File: config.mk
export PLATFORM = ihp-sg13g2
export DESIGN_NAME = hazard_ctrl
export DESIGN_NICKNAME = d
export VERILOG_FILES = /design/src/rtl/hazard_ctrl.sv
export SDC_FILE = /design/constraint.sdc
export NUM_CORES = 1
export LEC_CHECK = 0
export BUFFER_PORTS_ARGS = -buffer_cell sg13g2_buf_4
export CORE_MARGIN = 24
export CORE_UTILIZATION = 50
export DETAILED_ROUTE_END_ITERATION = 7
export PLACE_DENSITY = 0.75
export SLEW_MARGIN = 25
export SYNTH_ARGS = -nofsm -noshare
export SYNTH_HDL_FRONTEND = slang
export SYNTH_SLANG_ARGS = --single-unit
File: constraint.sdc
create_clock -name clk -period 3.75 [get_ports clk]
set_clock_uncertainty 0.2 [all_clocks]
set_input_delay 0.1875 -clock clk [delete_from_list [all_inputs] [get_ports clk]]
set_output_delay 0.1875 -clock clk [all_outputs]
set_load 0.01 [all_outputs]
File: src/rtl/hazard_ctrl.sv
// Stall/flush sequencer for the 5-stage RV32 pipeline: load-use bubbles,
// taken-branch flushes and data-memory miss holds, plus saturating event counters.
module hazard_ctrl #(
    parameter int BR_FLUSH    = 2,
    parameter int CNT_W       = 16,
    parameter int MEM_TIMEOUT = 255
) (
    input  logic             clk,
    input  logic             rst_n,
    input  logic [4:0]       id_rs1,
    input  logic [4:0]       id_rs2,
    input  logic             id_use1,
    input  logic             id_use2,
    input  logic             ex_memread,
    input  logic [4:0]       ex_rd,
    input  logic             br_taken,
    input  logic             mem_req,
    input  logic             mem_ready,
    output logic             pcwrite,
    output logic             fdwrite,
    output logic             flush,
    output logic             idex_bubble,
    output logic             pipe_hold,
    output logic [1:0]       state,
    output logic [CNT_W-1:0] stall_cnt,
    output logic [CNT_W-1:0] flush_cnt,
    output logic             memerr
);

    typedef enum logic [1:0] {
        RUN     = 2'd0,
        FLUSH   = 2'd2,
        MEMWAIT = 2'd3
    } state_t;

    localparam int WW = (MEM_TIMEOUT < 1) ? 1 : $clog2(MEM_TIMEOUT + 1);
    localparam logic [WW-1:0] TO_V = WW'(MEM_TIMEOUT);
    localparam logic [2:0]    BR_LOAD = 3'(BR_FLUSH - 1);

    state_t        cur;
    state_t        nxt;
    logic          pend;
    logic          pend_nxt;
    logic [2:0]    fcnt;
    logic [2:0]    fcnt_nxt;
    logic [WW-1:0] wcnt;
    logic [WW-1:0] wcnt_nxt;
    logic          br_evt;
    logic          lu;
    logic          miss;

    assign lu = ex_memread && (ex_rd != 5'd0) &&
                ((id_use1 && (id_rs1 == ex_rd)) || (id_use2 && (id_rs2 == ex_rd)));
    assign miss  = mem_req && !mem_ready;
    assign state = cur;

    // Fixed priority miss > branch > load-use; a miss freezes any flush countdown.
    always_comb begin
        pcwrite     = 1'b1;
        fdwrite     = 1'b1;
        flush       = 1'b0;
        idex_bubble = 1'b0;
        pipe_hold   = 1'b0;
        nxt         = cur;
        pend_nxt    = pend;
        fcnt_nxt    = fcnt;
        br_evt      = 1'b0;
        if (!rst_n) begin
            pcwrite     = 1'b0;
            fdwrite     = 1'b0;
            flush       = 1'b1;
            idex_bubble = 1'b1;
            nxt         = RUN;
            pend_nxt    = 1'b0;
            fcnt_nxt    = 3'd0;
        end else if (miss) begin
            pcwrite   = 1'b0;
            fdwrite   = 1'b0;
            pipe_hold = 1'b1;
            nxt       = MEMWAIT;
            if (br_taken && (cur != FLUSH)) begin
                pend_nxt = 1'b1;
            end
        end else if (cur == FLUSH) begin
            fdwrite     = 1'b0;
            flush       = 1'b1;
            idex_bubble = 1'b1;
            if (fcnt <= 3'd1) begin
                nxt      = RUN;
                fcnt_nxt = 3'd0;
            end else begin
                fcnt_nxt = fcnt - 3'd1;
            end
        end else begin
            nxt = (fcnt != 3'd0) ? FLUSH : RUN;
            if (pend || br_taken) begin
                fdwrite     = 1'b0;
                flush       = 1'b1;
                idex_bubble = 1'b1;
                br_evt      = 1'b1;
                pend_nxt    = 1'b0;
                if (BR_FLUSH > 1) begin
                    fcnt_nxt = BR_LOAD;
                    nxt      = FLUSH;
                end else begin
                    fcnt_nxt = 3'd0;
                    nxt      = RUN;
                end
            end else if (lu) begin
                pcwrite     = 1'b0;
                fdwrite     = 1'b0;
                idex_bubble = 1'b1;
            end
        end
    end

    // Wait counter equals the index of the MEMWAIT cycle being entered.
    always_comb begin
        wcnt_nxt = '0;
        if (nxt == MEMWAIT) begin
            wcnt_nxt = (wcnt == TO_V) ? wcnt : wcnt + 1'b1;
        end
    end

    always_ff @(posedge clk) begin
        if (!rst_n) begin
            cur       <= RUN;
            pend      <= 1'b0;
            fcnt      <= 3'd0;
            wcnt      <= '0;
            stall_cnt <= '0;
            flush_cnt <= '0;
            memerr    <= 1'b0;
        end else begin
            cur  <= nxt;
            pend <= pend_nxt;
            fcnt <= fcnt_nxt;
            wcnt <= wcnt_nxt;
            if ((MEM_TIMEOUT != 0) && (nxt == MEMWAIT) && (wcnt_nxt == TO_V)) begin
                memerr <= 1'b1;
            end
            if (!pcwrite && (stall_cnt != '1)) begin
                stall_cnt <= stall_cnt + 1'b1;
            end
            if (br_evt && (flush_cnt != '1)) begin
                flush_cnt <= flush_cnt + 1'b1;
            end
        end
    end

endmodule

File: ihp-sg13g2_excerpts/config.mk
# Excerpt of ihp-sg13g2/config.mk
# The design's config.mk overrides what is set with ?=.
export DONT_USE_CELLS += \
sg13g2_lgcp_1 \
sg13g2_sighold \
sg13g2_slgcp_1 \
sg13g2_dfrbp_2
export MIN_ROUTING_LAYER    ?= Metal2
export MAX_ROUTING_LAYER    ?= Metal5
File: ihp-sg13g2_excerpts/tech.lef
# Excerpt of ihp-sg13g2/lef/sg13g2_tech.lef
LAYER Metal1
  TYPE ROUTING ;
  DIRECTION HORIZONTAL ;
  PITCH 0.42 ;
  WIDTH 0.16 ;
END Metal1
LAYER Metal2
  TYPE ROUTING ;
  DIRECTION VERTICAL ;
  PITCH 0.48 ;
  WIDTH 0.20 ;
END Metal2
LAYER Metal3
  TYPE ROUTING ;
  DIRECTION HORIZONTAL ;
  PITCH 0.42 ;
  WIDTH 0.20 ;
END Metal3
LAYER Metal4
  TYPE ROUTING ;
  DIRECTION VERTICAL ;
  PITCH 0.48 ;
  WIDTH 0.20 ;
END Metal4
LAYER Metal5
  TYPE ROUTING ;
  DIRECTION HORIZONTAL ;
  PITCH 0.42 ;
  WIDTH 0.20 ;
END Metal5
# Excerpt of ihp-sg13g2/lef/sg13g2_stdcell.lef
SITE CoreSite
  CLASS CORE ;
  SIZE 0.48 BY 3.78 ;
END CoreSite
File: ihp-sg13g2_excerpts/setRC.tcl
# Excerpt of ihp-sg13g2/setRC.tcl
# Resistance in kohm and capacitance in pF, per um of wire. Final timing uses extracted values instead.
set_layer_rc -layer Metal2 -resistance 2.53519E-03 -capacitance 1.69121E-04
set_layer_rc -layer Metal3 -resistance 1.54329E-03 -capacitance 1.82832E-04
set_layer_rc -layer Metal4 -resistance 6.31424E-04 -capacitance 1.66454E-04
set_layer_rc -layer Metal5 -resistance 6.84051E-04 -capacitance 8.57431E-05
set_wire_rc -signal -resistance 2.07259E-03 -capacitance 1.73072E-04
set_wire_rc -clock -resistance 2.48603E-03 -capacitance 1.44812E-04
File: ihp-sg13g2_excerpts/cells.lib
/* An excerpt, not the whole library; the values are those that the flow read. Cells: for some kinds
   of gate, the type with the most total area after synthesis (run 1). Some cells of the worst setup
   path after synthesis (run 1) are included. Delay tables are given for some arcs of that path, cut
   to the rows and columns near its slews and loads. Further tables are examples, with their first
   few index points only. Everything else is left out. */
/* ihp-sg13g2/lib/sg13g2_stdcell_typ_1p20V_25C.lib */
library (sg13g2_stdcell_typ_1p20V_25C) {
  delay_model : table_lookup;
  capacitive_load_unit (1,pf);
  leakage_power_unit : "1pW";
  time_unit : "1ns";
  voltage_unit : "1V";
  nom_temperature : 25;
  nom_voltage : 1.2;
  operating_conditions (sg13g2_stdcell_typ_1p20V_25C) {
    process : 1;
    temperature : 25;
    voltage : 1.2;
  }
  power_lut_template (POWER_7x7ds1) {
    variable_1 : input_transition_time;
    variable_2 : total_output_net_capacitance;
  }
  lu_table_template (TIMING_DELAY_7x7ds1) {
    variable_1 : input_net_transition;
    variable_2 : total_output_net_capacitance;
  }
  power_lut_template (passive_POWER_7x1ds1) {
    variable_1 : input_transition_time;
  }
  cell (sg13g2_a21oi_1) {
    area : 9.072;
    cell_leakage_power : 114.477;
    pin (Y) {
      direction : "output";
      function : "!((A1*A2)+B1)";
    }
    pin (A1) {
      direction : "input";
      capacitance : 0.00301392;
    }
    pin (A2) {
      direction : "input";
      capacitance : 0.00304949;
    }
    pin (B1) {
      direction : "input";
      capacitance : 0.00287829;
    }
  }
  cell (sg13g2_and4_1) {
    area : 14.5152;
    pin (X) {
      direction : "output";
      function : "(A*B*C*D)";
      timing () {
        related_pin : "B";
        timing_sense : positive_unate;
        timing_type : combinational;
        cell_rise (TIMING_DELAY_7x7ds1) {
          index_1 ("0.0186, 0.0966, 0.174");
          index_2 ("0.001, 0.0234");
          values ( \
            "0.127583, 0.210797", \
            "0.157046, 0.240545", \
            "0.18056, 0.26552" \
          );
        }
      }
    }
    pin (A) {
      direction : "input";
      capacitance : 0.00236977;
    }
    pin (B) {
      direction : "input";
      capacitance : 0.00249579;
    }
    pin (C) {
      direction : "input";
      capacitance : 0.00249119;
    }
    pin (D) {
      direction : "input";
      capacitance : 0.00249915;
    }
  }
  cell (sg13g2_dfrbpq_1) {
    area : 48.9888;
    cell_leakage_power : 510.516;
    pin (Q) {
      direction : "output";
      function : "IQ";
      timing () {
        related_pin : "CLK";
        timing_sense : non_unate;
        timing_type : rising_edge;
        cell_rise (TIMING_DELAY_7x7ds1) {
          index_1 ("0.0186, 0.0966");
          index_2 ("0.0234, 0.039");
          values ( \
            "0.221556, 0.264872", \
            "0.259702, 0.303134" \
          );
        }
      }
    }
    pin (CLK) {
      direction : "input";
      capacitance : 0.00276968;
      internal_power () {
        rise_power (passive_POWER_7x1ds1) {
          index_1 ("0.0186, 0.0966");
          values ( \
            "0.0110468, 0.0106605" \
          );
        }
      }
    }
    pin (D) {
      direction : "input";
      capacitance : 0.00141962;
    }
    pin (RESET_B) {
      direction : "input";
      capacitance : 0.00508666;
    }
    ff (IQ,IQN) {
      clear : "RESET_B'";
      clocked_on : "CLK";
      next_state : "D";
    }
  }
  cell (sg13g2_nand2b_1) {
    area : 9.072;
    pin (Y) {
      direction : "output";
      function : "!(!A_N*B)";
      timing () {
        related_pin : "A_N";
        timing_sense : positive_unate;
        timing_type : combinational;
        cell_fall (TIMING_DELAY_7x7ds1) {
          index_1 ("0.0966, 0.174");
          index_2 ("0.001, 0.0234");
          values ( \
            "0.0948581, 0.191487", \
            "0.11484, 0.211766" \
          );
        }
      }
    }
    pin (A_N) {
      direction : "input";
      capacitance : 0.00224218;
    }
    pin (B) {
      direction : "input";
      capacitance : 0.00302537;
    }
  }
  cell (sg13g2_nor2_1) {
    area : 7.2576;
    cell_leakage_power : 82.9235;
    pin (Y) {
      direction : "output";
      function : "!(A+B)";
      internal_power () {
        related_pin : "B";
        rise_power (POWER_7x7ds1) {
          index_1 ("0.0186, 0.0966");
          index_2 ("0.001, 0.0234");
          values ( \
            "0.00214703, 0.00254861", \
            "0.00206685, 0.00230515" \
          );
        }
      }
    }
    pin (A) {
      direction : "input";
      capacitance : 0.00304068;
    }
    pin (B) {
      direction : "input";
      capacitance : 0.00291906;
    }
  }
  cell (sg13g2_nor4_2) {
    area : 21.7728;
    pin (Y) {
      direction : "output";
      function : "!(A+B+C+D)";
      timing () {
        related_pin : "B";
        timing_sense : negative_unate;
        timing_type : combinational;
        cell_rise (TIMING_DELAY_7x7ds1) {
          index_1 ("0.174, 0.3294");
          index_2 ("0.001, 0.0468, 0.078");
          values ( \
            "0.148284, 0.429142, 0.614416", \
            "0.171035, 0.469407, 0.655678" \
          );
        }
      }
    }
    pin (A) {
      direction : "input";
      capacitance : 0.00575888;
    }
    pin (B) {
      direction : "input";
      capacitance : 0.00571716;
    }
    pin (C) {
      direction : "input";
      capacitance : 0.00567206;
    }
    pin (D) {
      direction : "input";
      capacitance : 0.00553397;
    }
  }
}
The excerpt's cells in the synthesized netlist (run 1):

Cells by type
* dfrbpq_1: number 47, total area 2302.5 um^2
* nor2_1: number 36, total area 261.3 um^2
* a21oi_1: number 24, total area 217.7 um^2
* and4_1: number 5, total area 72.6 um^2
* nand2b_1: number 5, total area 45.4 um^2
* nor4_2: number 1, total area 21.8 um^2
* other types (26): number 176, total area 1749.0 um^2
* all cells: number 294, total area 4670.2 um^2

Slew, load and delay along the worst setup path after synthesis (run 1):

No wires, ideal clock.

* kind: register to register
* launch clock arrival: 0.0000 ns

Arcs
* dfrbpq_1: pins CLK to Q, edge in and out rise to rise, input transition 0.0000 ns, output load 0.0242 pF, cell delay 0.2147 ns
* and4_1: pins B to X, edge in and out rise to rise, input transition 0.1064 ns, output load 0.0091 pF, cell delay 0.1904 ns
* nand4_1: pins D to Y, edge in and out rise to fall, input transition 0.0629 ns, output load 0.0181 pF, cell delay 0.2350 ns
* nor4_2: pins B to Y, edge in and out fall to rise, input transition 0.2335 ns, output load 0.0149 pF, cell delay 0.2441 ns
* nand4_1: pins D to Y, edge in and out rise to fall, input transition 0.1980 ns, output load 0.0052 pF, cell delay 0.1661 ns
* nand2b_1: pins A_N to Y, edge in and out fall to fall, input transition 0.1081 ns, output load 0.0025 pF, cell delay 0.1042 ns
* and3_1: pins C to X, edge in and out fall to fall, input transition 0.0328 ns, output load 0.0014 pF, cell delay 0.0773 ns

* arrival time: 1.2318 ns
* data required time: 3.4326 ns
* slack: 2.2008 ns

==> reports/metrics.cfg, run 1 <==
[timing]
fin_crit_sh_pct=51.9
finalSetupViolCount=0
drv_fanout=0
drv_slew=0
period_needed_ns=1.95
hold_violations=0
fin_tns_setup_ns=0
setup_slack_ns=1.80
rsz0062_at_grt=no
tightest_slew_ns=0.469
clock.fmax_ghz=0.514
relSlewSlack_pct=81.3

[setup_path]
timing.rr.end=stall_cnt[13]
worst_path_largest_cell_delay_ns=0.36
reg2reg_depth=7
cpMaxStageDelayCell=dlygate4sd3_1
crit_fanout=8
critPathTopFamily=buffers and inverters
endpoint_kind=register
path_class=input port to register
start_kind=input port
critPathBufInv=3
cp_data_required_time_ns=3.65
crit_arrival_ns=1.84
reg2reg_setup_slack_ns=1.96
path_cells=dlygate4sd3_1 -> buf_4 -> nor2_1 -> nand2_1 -> or2_1 -> o21ai_1 -> buf_1 -> a21oi_1 -> nor3_1
r2r-start=state[0]

[placement]
io_buffer_count=62
dp_slack_ns=1.91
dp_hpwl_mm=7.52
globalplace.congestion=0.523

[synth]
yosysWarnings=1
synth_commonest_cells=dfrbpq_1, nor2_1, inv_1
synthFlopType=dfrbpq_1
yosysMostFrequentCell=dfrbpq_1
ys_seq_area_share_pct=49.3
synth.area.top_cells=dfrbpq_1, nor2_1, a21oi_1, xnor2_1, nand4_1
yosys_register_bits=47
syn_area_per_cell_um2=15.9
synth_top_area_cell=dfrbpq_1
synth_cells=294
syn-cell-area_um2=4670
synth_top_cell_area_share_pct=49.3
synth_cell_types=32

[grt]
grt_pass1_wl_mm=14.8
antenna_found_initial=0
grt_pass1_vias=2253
use_metal3_pct=8.47
grt_use_metal2_pct=17.1
metal4_usage_pct=0
overflow=0
track_usage_pct=6.14
grt.busiest_layer=Metal2
grt_max_degree=9

[pwr]
finalPower_mw=0.959
p_leak_nw=199
ir_drop_mv=1.31
powerDensity_nw_per_um2=158

[floorplanning]
start_util_pct=53.4
die_h_um=145
die_w_um=145
placeableCoreArea_um2=8750
dieArea_um2=20900
ios=63
tap_cells=0
num_rows=24

[finish]
drive_above_1_share_pct=18.1
antenna_cells_inserted=0
final_nets=438
synthToLayoutAreaGrowth_pct=29.6

[clocking]
insertion_delay_ns=0.23
cts_sinks=47
clk_pin_slew_worst_paths_ns=0.05
htree_num_levels=3
cts_buffer_depth=2
postCtsHoldBufs=1
ctsResizeCount=0
cts-root-buf=buf_4
cts-buffers-inserted=9
cts_tree=built
cts_setup_buffers=0

[outcome]
status=completed

[min_path]
min_path_type=input port to register
hold_depth=3
hp-start=rst_n
whs_endpoint=state[1]

[routing]
wirelength_mm=9.23
via_count=2232
ant_nets=0
first_pass_iters=4
drc=0
drtIter0Drc=135
avgRoutedWirePerCell_um=22.3
via_per_inst=5.39

[flow_run]
drv_cap=0

cell usage in the layout, fill, tap and decap left out, types with 3 or more instances in the layout:
| cell type | netlist | layout |
|---|---|---|
| nor3_1 | 14 | 14 |
| and3_1 | 4 | 4 |
| mux2_1 | 4 | 4 |
| and4_1 | 5 | 5 |
| nand4_1 | 15 | 15 |
| nor2_1 | 36 | 36 |
| nand2b_1 | 5 | 5 |
| dfrbpq_1 | 47 | 47 |
| a21o_1 | 8 | 8 |
| o21ai_1 | 15 | 15 |
| inv_1 | 26 | 27 |
| nand2_1 | 12 | 12 |
| tiehi | 1 | 47 |
| buf_1 | 4 | 8 |
| nor4_1 | 6 | 6 |
| buf_4 | 1 | 71 |
| a21oi_1 | 24 | 24 |
| and2_1 | 13 | 13 |
| nor2b_1 | 3 | 3 |
| xor2_1 | 9 | 9 |
| xnor2_1 | 12 | 12 |
| nand3_1 | 17 | 17 |
worst max path at each step:
stage | from | end | slack, ns | cells past startpoint
2_1_floorplan | flush_cnt[1] | flush_cnt[14] | 2.20 | 6
3_3_place_gp | ex_rd[0] | stall_cnt[13] | 1.92 | 8
3_5_place_dp | ex_rd[0] | stall_cnt[13] | 1.91 | 8
4_1_cts | br_taken | stall_cnt[13] | 1.82 | 9
5_1_grt | br_taken | stall_cnt[0] | 1.65 | 9
6_report | br_taken | stall_cnt[13] | 1.80 | 9
layer usage:
layer | wire length [µm] | vias to the layer above
Metal4 | 98 | 0
Metal1 | - | 1251
Metal5 | 0 | -
Metal2 | 5620 | 959
Metal3 | 3520 | 22
cells by family after synthesis:
group	Yosys count	synth area share, %
other	1	0.155
and+or+nand+nor	138	27.6
AOI/OAI and AO/OA	50	10.5
DFF	47	49.3
buffers and inverters	33	4.35
muxes	4	1.55
xor gates and xnor gates	21	6.53
per-stage QoR:
stage	hold WS, ns	util [%]	cells	area [µm²]
floorplan	0.0625	-	340	5000
global placement	0.0774	67.4	403	5900
detailed placement	0.0907	67.4	403	5900
CTS	0.0299	69.2	414	6050
global route	0.0326	69.2	414	6050
finish	0.0303	69.2	414	6050
worst register-to-register path, stage delays in order, from the launching register on:
cell and delay (ns):
dfrbpq_1 0.22, nand2b_1 0.14, nand2_1 0.22, or2_1 0.17
o21ai_1 0.30, buf_1 0.21, a21oi_1 0.08, nor3_1 0.12
sequential cells by signal (all words and copies together), names as in the netlist:
signal	flops
flush_cnt	16
stall_cnt	16
wcnt	8
fcnt	3
state	2
memerr	1
pend	1
report_power, final:
| group | switching, mW | internal (mW) |
|---|---|---|
| combinational | 0.0377 | 0.0329 |
| clock | 0.111 | 0.0892 |
| sequential | 0.00431 | 0.684 |
| total | 0.153 | 0.806 |
final cells by class:
cell class / instances / area, µm²
tie cells: 47 / 341
clock buffers: 9 / 131
inverters: 26 / 142
multi-input cells: 213 / 2160
flip-flops and latches: 47 / 2300
clock inverters: 1 / 5.44
repair buffers: 71 / 974
fillers: 449 / 2700
No activity file was read; power rests on OpenSTA's default activity.
==> run 2, diff against run 1 <==
Settings changed: CORE_UTILIZATION 50 to 49, PLACE_DENSITY 0.75 to 0.77.
Clock period 3.75 ns to 1.6 ns, I/O delays scaled along.
==> reports/metrics.cfg, run 2 (synthesis results as in run 1) <==
[grt]
antenna_found_initial=0
track_usage_pct=6.23
grt_pass1_wl_mm=15.1
overflow=0
grt_pass1_vias=2360
grt_max_degree=9

[clocking]
cts_buffer_depth=2
cts-root-buf=buf_4
htree_num_levels=3
clk_pin_slew_worst_paths_ns=0.04
insertion_delay_ns=0.23
cts_tree=built
cts_sinks=47
cts-buffers-inserted=9

[timing]
setup_slack_ns=0.0412
finalSetupViolCount=0
holdWs_ns=0.0380
hold_violations=0
drv_slew=0
tightest_slew_ns=0.219
drv_fanout=0
period_needed_ns=1.56
fin_tns_setup_ns=0
fin_crit_sh_pct=97.4
rsz0062_at_grt=yes
clock.fmax_ghz=0.642
relSlewSlack_pct=91.3

[setup_path]
endpoint_kind=register
path_cells=dlygate4sd3_1 -> buf_4 -> nor2_2 -> or4_2 -> nor4_2 -> nand4_1 -> nand2b_1 -> and3_1
cp_data_required_time_ns=1.51
path_class=input port to register
start_kind=input port
cpMaxStageDelayCell=dlygate4sd3_1
worst_path_largest_cell_delay_ns=0.37
crit_arrival_ns=1.47
reg2reg_setup_slack_ns=0.06
crit_fanout=4

[pwr]
switching_share_pct=15.6
powerDensity_nw_per_um2=354
ir_drop_mv=3.68
internal_power_mw=1.90
power.switching_mw=0.350
p_leak_nw=217
pwr-share-seq_pct=71.7
pwr-share-comb_pct=8.1
clock_power_share_pct=20.3

[routing]
ant_nets=0
drc=0
first_pass_iters=4
wirelength_mm=9.54
drtIter0Drc=180
via_per_inst=5.39
avgRoutedWirePerCell_um=21.5
via_count=2394

[finish]
drive_above_1_share_pct=19.1
final_cell_mix=buf_4, dfrbpq_1, tiehi
final_cells=444
final_common_cell=buf_4
final_nets=468
synthToLayoutAreaGrowth_pct=36.0
stdcell_area_um2=6350
largestRegisters=flush_cnt: 16 flops, stall_cnt: 16 flops, wcnt: 8 flops
antenna_cells_inserted=0

[min_path]
min_path_type=input port to register

[floorplanning]
dieArea_um2=21200
die_h_um=146
start_util_pct=50.7
die_w_um=146
placeableCoreArea_um2=9210
num_rows=25
tap_cells=0
ios=63

[placement]
globalplace.congestion=0.500
io_buffer_count=62
placed_cells=421
dp_hpwl_mm=7.62
dp_slack_ns=-0.0602
post_dp_cell_area_um2=6040

[outcome]
status=completed

[flow_run]
drv_cap=0

-- run 2: cell types whose count changed in the layout (fill, tap and decap cells not counted), sizes merged --
cell	change
buf	+26
dlygate4sd3	+4
-- run 2: layout make-up --
class,count,area (µm²)
clock buffer,9,131
clock inverter,1,5.44
fill,449,2860
inverter,26,142
multi-input combinational,213,2190
sequential,47,2300
tie,47,341
timing repair buffer,101,1240
-- run 2: worst paths after layout --
path / from / to / cells after the start
max: br_taken / flush_cnt[14] / 8
min: mem_ready / memerr / 5
max reg2reg: flush_cnt[3] / flush_cnt[14] / 7
min reg2reg: memerr / memerr / 2
-- run 2: through the flow --
stage | power (mW) | utilization [%]
finish | 2.25 | 69.0
floorplan | 1.72 | -
global route | 2.34 | 69.0
detailed placement | 1.80 | 65.6
global placement | 1.80 | 65.6
CTS | 2.26 | 68.3
-- run 2: power groups by stage --
stage	clock network, mW	registers, mW	logic [mW]
after floorplan	0	1.63	0.0867
after global placement	0	1.63	0.166
after detailed placement	0	1.63	0.169
after CTS	0.474	1.61	0.178
after global routing	0.526	1.61	0.199
final	0.456	1.61	0.181
-- run 2: metal layers --
| metal | track usage, % | up-vias | wire, µm |
|---|---|---|---|
| Metal1 | - | 1314 | - |
| Metal2 | 17.8 | 1039 | 5760 |
| Metal3 | 8.27 | 41 | 3600 |
| Metal4 | 0 | 0 | 185 |
| Metal5 | 0 | - | 0 |
-- run 2: what timing repair did --
action | CTS | global route
hold buffers | 5 | 0
resized for setup | 0 | 7
setup endpoints to repair | 7 | 25
setup buffers | 4 | 4
hold endpoints to repair | 13 | 0
pin swaps | 3 | 3
-- run 2: worst max-delay path, delay by kind of cell --
family	cells	cell delay (ns)
and+or+nand+nor	6	0.91
buffers and inverters	2	0.47
==> run 3, diff against run 2 <==
Settings changed: CORE_UTILIZATION 49 to 50, CTS_CLUSTER_SIZE set to 6, PLACE_DENSITY 0.77 to 0.75.
Clock period 1.6 ns to 1.5 ns, I/O delays scaled along.
==> reports/metrics.cfg, run 3 (synthesis results as in run 1) <==
[floorplanning]
dieArea_um2=20900
ios=63
tap_cells=0
placeableCoreArea_um2=8750
start_util_pct=53.4
die_h_um=145
die_w_um=145
num_rows=24

[routing]
first_pass_iters=4
ant_nets=0
wirelength_mm=9.81
drc=0
via_per_inst=5.22
avgRoutedWirePerCell_um=21.0
drtIter0Drc=162
via_count=2432

[grt]
grt_max_degree=9
overflow=0
antenna_found_initial=0
track_usage_pct=6.39
grt_pass1_wl_mm=15.6
grt_pass1_vias=2468

[setup_path]
start_kind=register
timing.rr.end=stall_cnt[4]
reg2reg_depth=8
cp_data_required_time_ns=1.40
path_cells=nand4_1 -> nor4_2 -> or3_1 -> o21ai_1 -> buf_1 -> buf_2 -> a21o_1 -> a21oi_2
worst_path_largest_cell_delay_ns=0.21
endpoint_kind=register
cpMaxStageDelayCell=nand4_1
r2r-start=stall_cnt[4]
crit_arrival_ns=1.42
path_class=register to register
reg2reg_setup_slack_ns=-0.02
crit_fanout=4

[timing]
hold_violations=0
fin_crit_sh_pct=101
drv_slew=0
rsz0062_at_grt=yes
clock.fmax_ghz=0.659
tightest_slew_ns=0.208
period_needed_ns=1.52
holdWs_ns=0.0107
relSlewSlack_pct=91.7
setup_slack_ns=-0.0166
finalSetupViolCount=1
fin_tns_setup_ns=-0.0166
drv_fanout=0

[finish]
antenna_cells_inserted=0
largestRegisters=flush_cnt: 16 flops, stall_cnt: 16 flops, wcnt: 8 flops
multiInputGateArea_um2=2230
final_cell_mix=buf_4, buf_1, tiehi
layout.area.seq_um2=2310
drive_above_1_share_pct=21.0
synthToLayoutAreaGrowth_pct=40.4
fillers=420
final_nets=490
final_common_cell=buf_4
stdcell_area_um2=6560

[min_path]
whs_endpoint=flush_cnt[14]
hold_depth=3
min_path_type=input port to register
hp-start=rst_n

[placement]
post_dp_cell_area_um2=6200
globalplace.congestion=0.512
io_buffer_count=62
dp_hpwl_mm=7.79

[clocking]
cts_sinks=47
cts-buffers-inserted=9
htree_num_levels=3
cts_buffer_depth=2
insertion_delay_ns=0.22
cts_tree=built
cts-root-buf=buf_4
clk_pin_slew_worst_paths_ns=0.05

[flow_run]
drv_cap=0

[pwr]
p_leak_nw=176
ir_drop_mv=5.58
powerDensity_nw_per_um2=366

[outcome]
status=finished, violations left
violations=setup timing

==> run 3: worst max-delay path, delay by kind of cell, from the launching register on <==
kind            cells  cell delay (ns)
flops               1             0.19
compound gates      3             0.27
buf+inv             2             0.18
simple gates        3             0.54
==> run 3: timing repair <==
action | 4_1_cts | 5_1_grt
gates resized for setup | 2 | 18
hold endpoints to repair | 3 | 0
hold buffers | 3 | 0
setup buffers | 0 | 11
endpoints found under the setup margin | 6 | 26
pin swaps | 2 | 17
==> run 3: layout make-up <==
| type | instances | share of cell area [%] |
|---|---|---|
| Clock buffer | 9 | 1.99 |
| Clock inverter | 1 | 0.0830 |
| Inverter | 26 | 2.16 |
| Multi-Input combinational cell | 213 | 34.0 |
| Sequential cell | 47 | 35.2 |
| Tie cell | 47 | 5.20 |
| Timing Repair Buffer | 123 | 21.4 |
==> run 3: power by group <==
part	switching, mW	internal [mW]	total, mW
Combinational	0.102	0.0957	0.197
Clock	0.262	0.223	0.484
Sequential	0.00918	1.71	1.72
==> run 3: per-stage QoR <==
step           total power, mW  instances  util (%)  setup slack [ns]
6_report                  2.40        466      74.9           -0.0166
3_3_place_gp              1.92        442      70.9           -0.0157
5_1_grt                   2.50        466      74.9           -0.0799
2_1_floorplan             1.83        340         -          -0.00168
3_5_place_dp              1.93        442      70.9           -0.0112
4_1_cts                   2.42        455      73.1           -0.0247
==> run 3: per-layer routing <==
layer / track usage, % / vias to the layer above / wire, µm
Metal1: - / 1357 / -
Metal2: 16.6 / 1029 / 5420
Metal3: 9.72 / 46 / 4100
Metal4: 0 / 0 / 281
Metal5: 0 / - / 0
==> run 3: worst max-delay path by stage <==
stage	slack, ns	endpoint	startpoint
detailed placement	-0.01	stall_cnt[12]	stall_cnt[2]
global placement	-0.02	stall_cnt[12]	stall_cnt[2]
finish	-0.02	stall_cnt[4]	stall_cnt[4]
global route	-0.08	stall_cnt[4]	stall_cnt[4]
CTS	-0.02	stall_cnt[12]	stall_cnt[2]
floorplan	-0.002	stall_cnt[12]	stall_cnt[0]
